$ cat src/rtl/svreal_avg_pkg.sv
// Shared helpers for the fixed-point averaging and format-alignment stages:
// exponent alignment, accumulator sizing and signed saturation limits.
package svreal_avg_pkg;

    // Widest intermediate the saturation helpers can describe.
    localparam int MAX_W = 256;

    function automatic int align_shift(input int in_exp, input int log2_n, input int out_exp);
        return (in_exp - log2_n) - out_exp;
    endfunction

    function automatic int acc_width(input int in_width, input int log2_n);
        return in_width + log2_n;
    endfunction

    function automatic int abs_int(input int v);
        return (v < 0) ? -v : v;
    endfunction

    function automatic logic signed [MAX_W-1:0] sat_hi(input int width);
        logic signed [MAX_W-1:0] one;
        one = 1;
        return (one <<< (width - 1)) - one;
    endfunction

    function automatic logic signed [MAX_W-1:0] sat_lo(input int width);
        logic signed [MAX_W-1:0] one;
        one = 1;
        return -(one <<< (width - 1));
    endfunction

endpackage

$ cat src/rtl/svreal_align_sat.sv
// Combinational exponent alignment (shift by SHIFT, floor on right shifts)
// followed by saturation to a signed OUT_W-bit code.
module svreal_align_sat
    import svreal_avg_pkg::*;
#(
    parameter int IN_W  = 18,
    parameter int SHIFT = 0,
    parameter int OUT_W = 18
) (
    input  logic signed [IN_W-1:0]  in_code,
    output logic signed [OUT_W-1:0] out_code,
    output logic                    clamped
);

    localparam int UP    = (SHIFT > 0) ? SHIFT : 0;
    localparam int EXT_W = (((IN_W + UP) > OUT_W) ? (IN_W + UP) : OUT_W) + 1;
    localparam logic signed [EXT_W-1:0] HI = EXT_W'(sat_hi(OUT_W));
    localparam logic signed [EXT_W-1:0] LO = EXT_W'(sat_lo(OUT_W));

    if (EXT_W > MAX_W) begin : g_width_check
        $error("svreal_align_sat: intermediate width exceeds MAX_W");
    end

    logic signed [EXT_W-1:0] in_ext;
    logic signed [EXT_W-1:0] aligned;

    // Headroom of UP+1 bits means a left shift never loses bits before the clamp.
    assign in_ext = {{(EXT_W - IN_W){in_code[IN_W-1]}}, in_code};

    if (SHIFT >= 0) begin : g_left
        assign aligned = in_ext <<< SHIFT;
    end else begin : g_right
        assign aligned = in_ext >>> (-SHIFT);
    end

    always_comb begin
        out_code = aligned[OUT_W-1:0];
        clamped  = 1'b0;
        if (aligned > HI) begin
            out_code = HI[OUT_W-1:0];
            clamped  = 1'b1;
        end else if (aligned < LO) begin
            out_code = LO[OUT_W-1:0];
            clamped  = 1'b1;
        end
    end

endmodule

$ cat src/rtl/svreal_block_avg.sv
// Streaming block averager: sums 2^LOG2_N accepted samples and emits the sum
// reinterpreted at exponent IN_EXP-LOG2_N, aligned and saturated to OUT_EXP.
module svreal_block_avg
    import svreal_avg_pkg::*;
#(
    parameter int IN_WIDTH  = 16,
    parameter int IN_EXP    = -8,
    parameter int OUT_WIDTH = 18,
    parameter int OUT_EXP   = -10,
    parameter int LOG2_N    = 2
) (
    input  logic                        clk,
    input  logic                        rst,
    input  logic                        clear,
    input  logic signed [IN_WIDTH-1:0]  in_value,
    input  logic                        in_valid,
    output logic                        in_ready,
    output logic signed [OUT_WIDTH-1:0] out_value,
    output logic                        out_valid,
    input  logic                        out_ready,
    output logic                        sat
);

    localparam int ACC_WIDTH = acc_width(IN_WIDTH, LOG2_N);
    localparam int SHIFT     = align_shift(IN_EXP, LOG2_N, OUT_EXP);

    if (LOG2_N < 1 || LOG2_N > 8) begin : g_log2n_check
        $error("svreal_block_avg: LOG2_N must be in 1..8");
    end
    if (abs_int(SHIFT) > IN_WIDTH + LOG2_N + OUT_WIDTH) begin : g_shift_check
        $error("svreal_block_avg: alignment shift out of range");
    end

    logic signed [ACC_WIDTH-1:0] acc_reg, acc_next;
    logic [LOG2_N-1:0]           count_reg, count_next;
    logic signed [OUT_WIDTH-1:0] out_value_reg, out_value_next;
    logic                        out_valid_reg, out_valid_next;
    logic                        sat_reg, sat_next;

    logic signed [ACC_WIDTH-1:0] sum;
    logic signed [OUT_WIDTH-1:0] result;
    logic                        result_clamped;
    logic                        last_sample;
    logic                        accept;
    logic                        load;

    assign sum         = acc_reg + {{LOG2_N{in_value[IN_WIDTH-1]}}, in_value};
    assign last_sample = &count_reg;
    // Only the block-completing sample has to wait for the result slot.
    assign in_ready    = !(last_sample && out_valid_reg && !out_ready);
    assign accept      = in_valid && in_ready;
    assign load        = accept && last_sample && !clear;

    svreal_align_sat #(
        .IN_W  (ACC_WIDTH),
        .SHIFT (SHIFT),
        .OUT_W (OUT_WIDTH)
    ) u_align_sat (
        .in_code  (sum),
        .out_code (result),
        .clamped  (result_clamped)
    );

    always_comb begin
        acc_next       = acc_reg;
        count_next     = count_reg;
        out_value_next = out_value_reg;
        out_valid_next = out_valid_reg;
        sat_next       = sat_reg;

        if (clear) begin
            acc_next   = '0;
            count_next = '0;
        end else if (accept) begin
            if (last_sample) begin
                acc_next   = '0;
                count_next = '0;
            end else begin
                acc_next   = sum;
                count_next = count_reg + LOG2_N'(1);
            end
        end

        // A fresh result overrides a same-cycle consumption.
        if (load) begin
            out_value_next = result;
            out_valid_next = 1'b1;
            sat_next       = sat_reg | result_clamped;
        end else if (out_valid_reg && out_ready) begin
            out_valid_next = 1'b0;
        end
    end

    always_ff @(posedge clk or posedge rst) begin
        if (rst) begin
            acc_reg       <= '0;
            count_reg     <= '0;
            out_value_reg <= '0;
            out_valid_reg <= 1'b0;
            sat_reg       <= 1'b0;
        end else begin
            acc_reg       <= acc_next;
            count_reg     <= count_next;
            out_value_reg <= out_value_next;
            out_valid_reg <= out_valid_next;
            sat_reg       <= sat_next;
        end
    end

    assign out_value = out_value_reg;
    assign out_valid = out_valid_reg;
    assign sat       = sat_reg;

endmodule

$ cat config.mk
export PLATFORM = ihp-sg13g2
export DESIGN_NAME = svreal_block_avg
export DESIGN_NICKNAME = d
export VERILOG_FILES = /design/src/rtl/svreal_avg_pkg.sv /design/src/rtl/svreal_align_sat.sv /design/src/rtl/svreal_block_avg.sv
export SDC_FILE = /design/constraint.sdc
export NUM_CORES = 1
export LEC_CHECK = 0
export BUFFER_PORTS_ARGS = -buffer_cell sg13g2_buf_4
export CAP_MARGIN = 5
export CORE_ASPECT_RATIO = 1.4
export CORE_MARGIN = 20
export CORE_UTILIZATION = 45
export DETAILED_ROUTE_END_ITERATION = 7
export PLACE_DENSITY = 0.65
export SLEW_MARGIN = 10
export SYNTH_ARGS = -nofsm -noshare
export SYNTH_HDL_FRONTEND = slang
export SYNTH_SLANG_ARGS = --single-unit
$ cat constraint.sdc
create_clock -name clk -period 4.3 [get_ports clk]
set_input_delay 0.86 -clock clk [delete_from_list [all_inputs] [get_ports clk]]
set_output_delay 0.86 -clock clk [all_outputs]
set_load 0.03 [all_outputs]
=== Word-level counts from Yosys, hierarchy flattened ===
Index checks and enable logic that the tools add are counted.

* Logic and storage cells: 34
* Input bits: 21
* Output and inout port bits: 21
* Flip-flop bits (word level): 40

* Bitwise gates (word level): 1
* Reduce and logical (&&, ||, !) cells: 12
* $add $sub $neg: 2
* Mux-type cells: 12
* $lt $le $gt $ge: 2

{| class="wikitable"
|+ Operators with widths
! cell !! number
|-
| 18-bit two-way mux || 5
|-
| 18-bit adder || 1
|-
| 18-bit greater-than comparator, second input constant || 1
|-
| 18-bit less-than comparator, second input constant || 1
|-
| 1-bit logical AND || 6
|-
| 2-bit two-way mux || 3
|-
| 1-bit two-way mux || 4
|-
| 2-bit nonzero test || 2
|-
| 1-bit zero test || 3
|-
| 2-bit by 1-bit adder with 2-bit output, second input constant || 1
|-
| 2-bit AND reduction || 1
|-
| 1-bit OR || 1
|}

=== Logic depth before layout (Yosys ltp) ===
Gate-level depths: netlist (run 1).

* Word-level depth: 8
* Depth in mapped cells: 10
* Mapped depth without buffers: 9

=== By module ===
Synthesis (run 1) repeated with hierarchy kept, for this count alone.

* Cell total of the unflattened synthesis: 300
* Area, all modules: 4728.1 um^2

{| class="wikitable"
|+ Modules (own cells, without submodules)
! module !! times used !! cells each !! seq. area each (um^2) !! area an instance (um^2)
|-
| svreal_block_avg || 1 || 280 || 1959.6 || 4582.9
|-
| svreal_align_sat || 1 || 20 || 0.0 || 145.2
|}

=== Least setup slack after synthesis (run 1) ===
No wires, ideal clock.

* Path kind: input-to-reg
* Start point: input in_value[1]
* End point: register acc_reg[8]
* Arrival time: 2.100 ns
* Data required time: 4.182 ns
* Path slack: 2.082 ns
* Cell stages on the path: 9
* Cells stage by stage: a22oi_1 o21ai_1 a21oi_1 or3_1 a221oi_1 a221oi_1 nor3_2 and2_1 mux2_1

* Cells in the longest elaborated chain, start to end: 4

{| class="wikitable"
|+ Ends and longest elaborated chain
! what !! RTL line !! RTL
|-
| start, declared || svreal_block_avg.sv:15 || <nowiki>input logic signed [IN_WIDTH-1:0] in_value,</nowiki>
|-
| 18-bit adder || svreal_block_avg.sv:47 || <nowiki>assign sum = acc_reg + {{LOG2_N{in_value[IN_WIDTH-1]}}, in_value};</nowiki>
|-
| 18-bit two-way mux || svreal_block_avg.sv:75 || <nowiki>if (last_sample) begin</nowiki>
|-
| 18-bit two-way mux || svreal_block_avg.sv:74 || <nowiki>end else if (accept) begin</nowiki>
|-
| 18-bit two-way mux || svreal_block_avg.sv:71 || <nowiki>if (clear) begin</nowiki>
|-
| end signal, assigned || svreal_block_avg.sv:102 || <nowiki>acc_reg <= acc_next;</nowiki>
|-
| end, declared || svreal_block_avg.sv:34 || <nowiki>logic signed [ACC_WIDTH-1:0] acc_reg, acc_next;</nowiki>
|}

No other way between the ends. The select of a mux whose other input is x is not followed.
A chain may end at the register's enable or synchronous reset.

=== Worst setup path in the final report (run 1) ===
Ends and elaborated chain as after synthesis.

==> summary.md, run 1 <==
| Metric | Value |
|---|---|
| Routed vias/inst | `~6.3` |
| Seq/Total Area, Yosys | `between 30% and 40%` |
| Number of setup buffers added after CTS | `0` |
| Buf/Inv on CP | `2` |
| Routed wl Metal4 | `approximately 360 um` |
| CP max stage delay | `around 0.40 ns` |
| Vias in the first global route | `2705` |
| Filler cells | `641` |
| Post-synth top flop | `dfrbpq_1` |
| Register area | `1910 sq um` |
| Core Rows | `32` |
| CTS root buf | `buf_4` |
| Worst R2R Setup Slack | `2.32 ns` |
| Yosys reg bits | `39` |
| Synthesized netlist cell count | `374` |
| Worst Path Required | `around 4.4 ns` |
| Detailed-route via count | `about 2700` |
| Initial antenna violation count | `0` |
| Top cell type's share of synthesized area | `37.3%` |
| Routability cong. | `approximately 0.50` |
| Worst slack, placed | `~1.7 ns` |
| # resized after CTS | `0` |
| Post-synthesis net count | `between 300 and 400` |
| Worst min path class | `reg -> reg` |
| Period utilization | `56.2%` |
| # Taps | `0` |
| Cell Pwr Density | `173 nW/um^2` |
| # setup viols final | `0` |
| Area Growth Syn to Fin | `14.9%` |
| Mapped cell area | `about 5100 sq um` |
| Total Wirelength | `10300 um` |
| IO Count | `42` |
| TritonCTS buffer count | `9` |
| Fmax | `approximately 410 MHz` |
| Worst-path clk slew | `~0.050 ns` |
| Initial drt markers | `around 220` |
| Layout Nets | `between 400 and 500` |
| Worst r2r src | `acc_reg[1]` |
| Number of I/O port buffers | `40` |
| Max-fanout violation count | `0` |
| Die Footprint | `around 22000 sq um` |
| Worst Skew | `between 0.007 and 0.008 ns` |
| Largest net degree at the start of global routing | `9` |
| Maxcap violations | `0` |
| First-pass GRT wire length | `roughly 17000 um` |
| Startpoint Class | `primary input` |
| Gr ovfl total | `0` |
| Worst setup EP type | `flop` |
| Final Hold Violating Endpoints | `0` |
| Overall power | `1.02 mW` |
| Fin Setup TNS | `0 ns` |
| Top area cells in the synthesized netlist | `dfrbpq_1 (37%), nand2_1 (8.4%), o21ai_1 (7.8%), a21o_1 (5.9%), nor2_1 (5.2%)` |
| Core ar. | `10900 sq um` |
| Reg2reg end | `acc_reg[8]` |
| Critical path, cell by cell | `buf_4 -> a22oi_1 -> o21ai_1 -> a21oi_2 -> buf_1 -> a221oi_1 -> and2_1 -> a221oi_1 -> nor3_2 -> and2_1 -> mux2_1` |
| Crit path to | `acc_reg[8]` |
| Metal3 Wirelength | `4440 um` |
| Reg2reg path depth | `10` |
| Die Wd | `roughly 130 um` |
| Starting Density | `47.2%` |
| CP startpoint | `in_value[1]` |
| Max Buffers Root-to-Sink | `2` |
| All-Layer GR Usage | `approximately 6.7%` |
| RSZ-0062 raised after global routing | `false` |
| Leak pwr | `between 300 and 400 nW` |
| Status | `finished, final reports clean` |
| Min cycle time layout | `~2.4 ns` |
| Worst Path Arrival | `2.54 ns` |
| Yosys Warn Count | `1` |
| Area leader, netlist | `dfrbpq_1` |
| CTS tree | `built` |
| Setup WS post-layout | `approximately 1.9 ns` |
| Clock Sinks | `39` |
| CP max stage cell | `a221oi_1` |
| Family with the most delay on the worst path | `compound AO/OA/AOI/OAI gates` |
| Distinct cell type count after synthesis | `31` |
| Drt wl/cell | `23.8 um` |
| Max Fanout on Critical Path | `8` |
| Critical Path Stages | `11` |
| Setup CP Type | `in -> reg` |
| Hpwl dp | `~8100 um` |
| Final Util | `a little over half` |
| Share of post-route cells with drive strength above 1 | `around 12%` |
| Worst-Margin Slew | `roughly 0.46 ns` |
| Syn_area_per_cell | `around 14 sq um` |
| Final count of pins violating max slew | `0` |
| Final antenna-violating net count | `0` |
| Antenna diodes | `0` |
| Hold-fix buffers, CTS | `0` |
| First-pass DRT Iterations | `4` |
| Wl on Metal2 | `about 5500 um` |
| Max VDD drop | `between 1500 and 2000 uV` |
| Chip Height | `166 um` |
| DR DRC count | `0` |
| Clock Latency Late Sink | `0.23 ns` |
| H-tree Lvls | `3` |
| Multi-input gate area | `3030 sq um` |
| Slew margin rel. | `about four fifths` |
-- cell families (layout without fill, tap and decap cells) --
family,Yosys count,in the layout,share of synthesized area (%)
buffers and inverters,25,83,3.43
AOI/OAI and AO/OA,95,95,19.6
muxes,3,3,1.06
and+or+nand+nor,184,184,30.9
other,1,1,0.142
DFF,39,39,37.3
xor gates and xnor gates,27,27,7.64
-- where the power goes --
group	total, mW	switching [mW]	internal, mW
combinational	0.255	0.144	0.110
clock	0.167	0.0890	0.0775
sequential	0.596	0.0294	0.566
-- worst register-to-register path, delay by kind of cell, from the launching register on --
kind	cells	stage delay, ns
AO/OA/AOI/OAI	5	0.93
AND/OR/NAND/NOR	3	0.46
flip-flops	1	0.24
buffers and inverters	1	0.16
multiplexers	1	0.09
-- cells in the mapped netlist, drive strengths merged, types with 9 or more instances --
cell	number
dfrbpq	39
buf	16
xor2	15
o21ai	44
nand2b	13
a21oi	14
nand2	59
nand3	15
nor3	17
nor2	37
inv	9
a21o	24
xnor2	12
and2	11
-- through the flow --
step	instance area [sq um]	hold WS [ns]	cells
2_1_floorplan	5130	0.291	374
3_3_place_gp	5760	0.274	422
3_5_place_dp	5760	0.278	422
4_1_cts	5890	0.290	432
5_1_grt	5890	0.303	432
6_report	5890	0.287	432
-- layout make-up --
class                      count  share of cell area [%]
clock buffer                   9                    2.22
multi-input combinational    309                    51.5
sequential                    39                    32.4
inverter                       9                   0.832
tie                            1                   0.123
clock inverter                 1                  0.0924
timing repair buffer          64                    12.8
-- how the worst min path moves through the flow --
stage,start,cells past startpoint,to
global route,out_value[2],2,out_value[2]
detailed placement,out_value[2],2,out_value[2]
finish,out_value[2],2,out_value[2]
global placement,out_value[3],2,out_value[3]
CTS,out_value[2],2,out_value[2]
floorplan,acc_reg[2],2,acc_reg[2]
-- placed cells by master, fill, tap and decap left out, types with 2 or more instances in the layout --
cell type	n
xnor2_1	12
nand4_1	2
a21o_1	24
dfrbpq_1	39
a22oi_1	6
buf_4	49
and2_1	11
o21ai_1	44
inv_1	10
nand3_1	15
nand3b_1	7
a21oi_1	13
buf_1	24
nand2_1	59
nor3_1	15
nor3_2	2
nor4_1	4
nor2_1	37
xor2_1	15
mux2_1	3
and4_1	2
or3_1	3
nor2b_1	5
a221oi_1	7
or2_1	7
nand2b_1	13
-- routing by layer --
layer,part of all wire (%),vias to the layer above,global-route usage (%)
Metal5,0,-,0
Metal4,3.4,0,0.0862
Metal3,43,67,9.99
Metal2,53,1230,17.7
Metal1,-,1438,-
Power figures use the tool's default switching activity.
==> run 2, diff against run 1 <==
==> constraint.sdc (replaced) <==
create_clock -name clk -period 2.3 [get_ports clk]
set_input_delay 0.46 -clock clk [delete_from_list [all_inputs] [get_ports clk]]
set_output_delay 0.46 -clock clk [all_outputs]
set_load 0.03 [all_outputs]
==> run 2 against run 1 <==
Against the previous run:
- highest routed layer unchanged
- setup slack got worse by 1.5 ns
- sequential share of layout area down 0.26 points
- clock power increased by 83%
- core utilization is 0.43 points higher
- hold slack got worse by 0.0021 ns
- combinational power is 87% higher
- non-clock buffer count grew 5
- global-route usage is essentially flat
- clock-buffer cell count stayed put
- sequential power increased by 86%
- critical path depth fell by 1
- cell area up 0.80%
==> summary.md, run 2 (synthesis gave the netlist of run 1 again) <==
| Metric | Value |
|---|---|
| Fin Setup TNS | `0 ns` |
| Initial antenna violation count | `0` |
| CP max stage cell | `a221oi_1` |
| Max Buffers Root-to-Sink | `2` |
| Starting Density | `47.2%` |
| Min cycle time layout | `1.90 ns` |
| Status | `finished, final reports clean` |
| Area Growth Syn to Fin | `15.8%` |
| # resized after CTS | `0` |
| Drt wl/cell | `approximately 24 um` |
| First-pass GRT wire length | `16600 um` |
| Final antenna-violating net count | `0` |
| Number of setup buffers added after CTS | `0` |
| Overall power | `approximately 1.9 mW` |
| Setup CP Type | `in -> reg` |
| DR DRC count | `0` |
| Max Fanout on Critical Path | `8` |
| H-tree Lvls | `3` |
| Buf/Inv on CP | `1` |
| Comb power frac | `roughly a quarter` |
| Chip Height | `about 170 um` |
| Routed vias/inst | `6.31` |
| CTS root buf | `buf_4` |
| Hold-fix buffers, CTS | `0` |
| Worst Skew | `approximately 0.0062 ns` |
| # Taps | `0` |
| Max-fanout violation count | `0` |
| Final Util | `between 50% and 60%` |
| Worst Path Arrival | `~2 ns` |
| Worst-Margin Slew | `slightly above 0.4 ns` |
| RSZ-0062 raised after global routing | `false` |
| Setup WS post-layout | `approximately 0.40 ns` |
| Design Area, Final | `a little under 6000 sq um` |
| Vias in the first global route | `about 2600` |
| Worst min path class | `reg -> reg` |
| Reg2reg path depth | `9` |
| WHS | `0.285 ns` |
| Layout Nets | `approximately 460` |
| Detailed-route via count | `approximately 2800` |
| IO Count | `42` |
| Share of post-route cells with drive strength above 1 | `12.8%` |
| Core ar. | `between 10000 and 15000 sq um` |
| Leak pwr | `334 nW` |
| P_sw | `between 400 and 500 uW` |
| Worst setup EP type | `flop` |
| Routability cong. | `between 0.5 and 0.6` |
| Clock power share | `16.1%` |
| Period utilization | `82.4%` |
| Hpwl dp | `8200 um` |
| Maxcap violations | `0` |
| CP max stage delay | `between 0.3 and 0.4 ns` |
| Largest net degree at the start of global routing | `9` |
| Worst Path Required | `around 2.4 ns` |
| Clock Sinks | `39` |
| # setup viols final | `0` |
| Antenna diodes | `0` |
| Sw Ratio | `around a quarter` |
| Startpoint Class | `primary input` |
| Critical path, cell by cell | `buf_4 -> a22oi_1 -> o21ai_1 -> a21oi_2 -> a221oi_1 -> and2_1 -> a221oi_1 -> nor3_2 -> and2_1 -> mux2_1` |
| Total Wirelength | `around 10000 um` |
| Post-placement cell count | `roughly 430` |
| TritonCTS buffer count | `9` |
| CTS tree | `built` |
| All-Layer GR Usage | `approximately 6.7%` |
| Final count of pins violating max slew | `0` |
| Cell Area, Placed | `just under 6000 sq um` |
| Die Wd | `around 130 um` |
| Final Hold Violating Endpoints | `0` |
| Critical Path Stages | `10` |
| Max VDD drop | `around 2200 uV` |
| Family with the most delay on the worst path | `compound AO/OA/AOI/OAI gates` |
| Gr ovfl total | `0` |
| Most common cell after layout, fill and taps aside | `nand2_1` |
| Die Footprint | `21700 sq um` |
| Core Rows | `32` |
| Number of I/O port buffers | `40` |
| Worst-path clk slew | `0.04 ns` |
| Worst slack, placed | `0.178 ns` |
| Commonest non-fill, non-tap cells in the layout | `nand2_1 (59), buf_4 (50), o21ai_1 (44)` |
| Non-filler cells, final | `437` |
| Sequential fraction of design power | `approximately three fifths` |
| Initial drt markers | `150` |
| Worst hold path stage count | `2` |
| First-pass DRT Iterations | `4` |
| Int Power | `around 1.4 mW` |
| Clock Latency Late Sink | `0.23 ns` |
| Fmax | `roughly 530 MHz` |
| Slew margin rel. | `83.6%` |
| Cell Pwr Density | `roughly 320 nW/um^2` |
==> run 2: changes by cell type in the layout (fill, tap and decap cells not counted), sizes merged <==
cell,previous run,this run
buf,73,78
==> run 2: power groups by stage <==
stage / sequential, mW / clock, mW / combinational, mW
finish: 1.11 / 0.306 / 0.477
global placement: 1.12 / 0 / 0.475
CTS: 1.12 / 0.317 / 0.483
global route: 1.12 / 0.344 / 0.527
floorplan: 1.18 / 0 / 0.244
detailed placement: 1.13 / 0 / 0.481
==> run 2: final timing paths <==
path | from | end | slack, ns
worst max register to register | acc_reg[1] | acc_reg[8] | 0.45
max in group asynchronous | rst | acc_reg[4] | 1.23
worst min-delay path | out_value[6] | out_value[6] | 0.28
min in group asynchronous | rst | out_value[17] | 0.56
worst max-delay path | in_value[0] | acc_reg[8] | 0.40
worst min register to register | out_value[6] | out_value[6] | 0.28
==> run 2: layout make-up <==
type,count,area (sq um)
sequential,39,1910
clock buffer,9,131
inverter,9,49.0
timing repair buffer,69,802
clock inverter,1,5.44
tie,1,7.26
fill,644,4920
multi-input combinational,309,3030
==> run 2: tightest hold or removal path: stages, from the launching register on <==
cell and delay [ns]:
dfrbpq_1 0.18, nand2_1 0.04, o21ai_1 0.04
==> run 2: per-layer routing <==
layer	routed length, um	GRT usage [%]
Metal4	327	0
Metal3	4290	9.82
Metal5	0	0
Metal2	5660	18.0
==> run 3, diff against run 2 <==
==> constraint.sdc (replaced) <==
create_clock -name clk -period 1.9 [get_ports clk]
set_input_delay 0.38 -clock clk [delete_from_list [all_inputs] [get_ports clk]]
set_output_delay 0.38 -clock clk [all_outputs]
set_load 0.03 [all_outputs]
==> run 3 against run 2 <==
Against the previous run:
- wire length shrank 0.37%
- via count grew 1.6%
- critical endpoint is now out_value[11]
- setup slack lost 0.22 ns
- largest cell class unchanged
==> summary.md, run 3 (synthesis gave the netlist of run 1 again) <==
| Metric | Value |
|---|---|
| Total Wirelength | `~10000 um` |
| Worst-path clk slew | `0.04 ns` |
| Area Growth Syn to Fin | `17.7%` |
| Largest net degree at the start of global routing | `9` |
| Max Buffers Root-to-Sink | `2` |
| Final Hold Violating Endpoints | `0` |
| P_sw | `roughly 600 uW` |
| CP max stage delay | `0.23 ns` |
| Period utilization | `90.0%` |
| Chip Height | `~170 um` |
| Setup CP Type | `reg -> reg` |
| Hpwl dp | `just over 8000 um` |
| Share of post-route cells with drive strength above 1 | `a little over an eighth` |
| Gr ovfl total | `0` |
| Leak pwr | `between 300 and 400 nW` |
| First-pass DRT Iterations | `4` |
| Final antenna-violating net count | `0` |
| Fin Setup TNS | `0 ns` |
| DR DRC count | `0` |
| Int Power | `between 1.5 and 2 mW` |
| Number of setup buffers added after CTS | `0` |
| Register area | `roughly 1900 sq um` |
| Routed vias/inst | `6.23` |
| TritonCTS buffer count | `9` |
| Status | `finished, final reports clean` |
| # resized after CTS | `0` |
| # setup viols final | `0` |
| Most common cell after layout, fill and taps aside | `nand2_1` |
| Cell Pwr Density | `~380 nW/um^2` |
| Die Wd | `roughly 130 um` |
| Final count of pins violating max slew | `0` |
| Worst min path class | `reg -> reg` |
| Vias in the first global route | `between 2000 and 3000` |
| RSZ-0062 raised after global routing | `false` |
| Commonest non-fill, non-tap cells in the layout | `nand2_1 (59), buf_4 (49), o21ai_1 (44)` |
| Max Fanout on Critical Path | `5` |
| H-tree Lvls | `3` |
| Critical path, cell by cell | `a22oi_1 -> o21ai_1 -> buf_1 -> nand2_1 -> a221oi_1 -> o21ai_1 -> nand2_1 -> a21oi_1 -> xor2_1 -> o21ai_1` |
| Startpoint Class | `flop` |
| Sequential fraction of design power | `slightly below 60%` |
| Buf/Inv on CP | `1` |
| All-Layer GR Usage | `approximately 6.6%` |
| Max-fanout violation count | `0` |
| CP max stage cell | `dfrbpq_1` |
| Overall power | `between 2 and 2.5 mW` |
| Drt wl/cell | `22.8 um` |
| Initial antenna violation count | `0` |
| Filler cells | `about 630` |
| IO Count | `42` |
| Slew margin rel. | `slightly below 90%` |
| Fmax | `585 MHz` |
| First-pass GRT wire length | `roughly 16000 um` |
| Detailed-route via count | `approximately 2800` |
| Cell Area, Placed | `roughly 5900 sq um` |
| Worst Skew | `around 0.014 ns` |
| Hold-fix buffers, CTS | `0` |
| Critical Path Most Common Cell | `o21ai_1` |
| CTS tree | `built` |
| Clock power share | `16.5%` |
| Initial drt markers | `150` |
| Comb power frac | `between 20 and 30%` |
| Min cycle time layout | `around 1.7 ns` |
| Die Footprint | `about 22000 sq um` |
| Worst Path Arrival | `~1.8 ns` |
| Core Rows | `32` |
| Number of I/O port buffers | `40` |
| Starting Density | `47.2%` |
| Max VDD drop | `roughly 4300 uV` |
| Clock Latency Late Sink | `approximately 0.23 ns` |
| Final Util | `55.6%` |
| Multi-input gate area | `roughly 3000 sq um` |
| Antenna diodes | `0` |
| Worst-Margin Slew | `around 0.30 ns` |
| Family with the most delay on the worst path | `compound AO/OA/AOI/OAI gates` |
| Sw Ratio | `approximately 26%` |
| Clock Sinks | `39` |
| # Taps | `0` |
| Design Area, Final | `roughly 6000 sq um` |
| CTS root buf | `buf_4` |
| Maxcap violations | `0` |
| Layout Nets | `about 470` |
| Routability cong. | `around 0.51` |
| Worst setup EP type | `flop` |
| Worst Path Required | `about 2.0 ns` |
| Core ar. | `approximately 11000 sq um` |
## run 3: cell types whose count changed in the layout (fill, tap and decap cells not counted), sizes merged
| cell | previous run | this run |
|---|---|---|
| buf | 78 | 91 |
## run 3: cell type report
cell class	instances	share of cell area [%]
Tie cell	1	0.120
Clock buffer	9	2.17
Inverter	9	0.812
Sequential cell	39	31.7
Multi-Input combinational cell	309	50.3
Clock inverter	1	0.0902
Timing Repair Buffer	82	14.9
## run 3: worst paths after layout
path                              start            end  slack [ns]  cells after the start
max reg2reg                  acc_reg[1]  out_value[11]        0.19                     10
min in group asynchronous           rst     acc_reg[3]        0.49                      2
max in group asynchronous           rst   out_value[4]        0.96                      4
min reg2reg                out_value[1]   out_value[1]        0.29                      2
min                        out_value[1]   out_value[1]        0.29                      2
max                          acc_reg[1]  out_value[11]        0.19                     10
## run 3: stage by stage
step | setup slack, ns | hold WS (ns) | std cells
6_report | 0.189 | 0.286 | 450
5_1_grt | 0.0422 | 0.275 | 450
4_1_cts | 0.193 | 0.289 | 450
3_5_place_dp | -0.0176 | 0.279 | 440
3_3_place_gp | 0.0123 | 0.276 | 440
2_1_floorplan | 0.162 | 0.291 | 374
## run 3: power by group through the flow
stage	Clock, mW	Combinational [mW]	Sequential [mW]
finish	0.383	0.591	1.34
CTS	0.396	0.597	1.35
floorplan	0	0.295	1.42
global placement	0	0.589	1.36
global route	0.436	0.651	1.36
detailed placement	0	0.594	1.36
## run 3: routing by layer
| metal | part of all wire [%] | wire length, um | track usage (%) | up-vias |
|---|---|---|---|---|
| Metal5 | 0 | 0 | 0 | - |
| Metal4 | 3.2 | 329 | 0 | 0 |
| Metal3 | 42 | 4310 | 9.75 | 50 |
| Metal2 | 55 | 5610 | 17.8 | 1277 |
| Metal1 | - | - | - | 1475 |
## run 3: worst reg2reg max path: stages, from the launching register on
cell and delay [ns]:
dfrbpq_1 0.23, a22oi_1 0.11, o21ai_1 0.18, buf_1 0.12, nand2_1 0.07, a221oi_1 0.23, o21ai_1 0.20, nand2_1 0.08
a21oi_1 0.13, xor2_1 0.15, o21ai_1 0.09
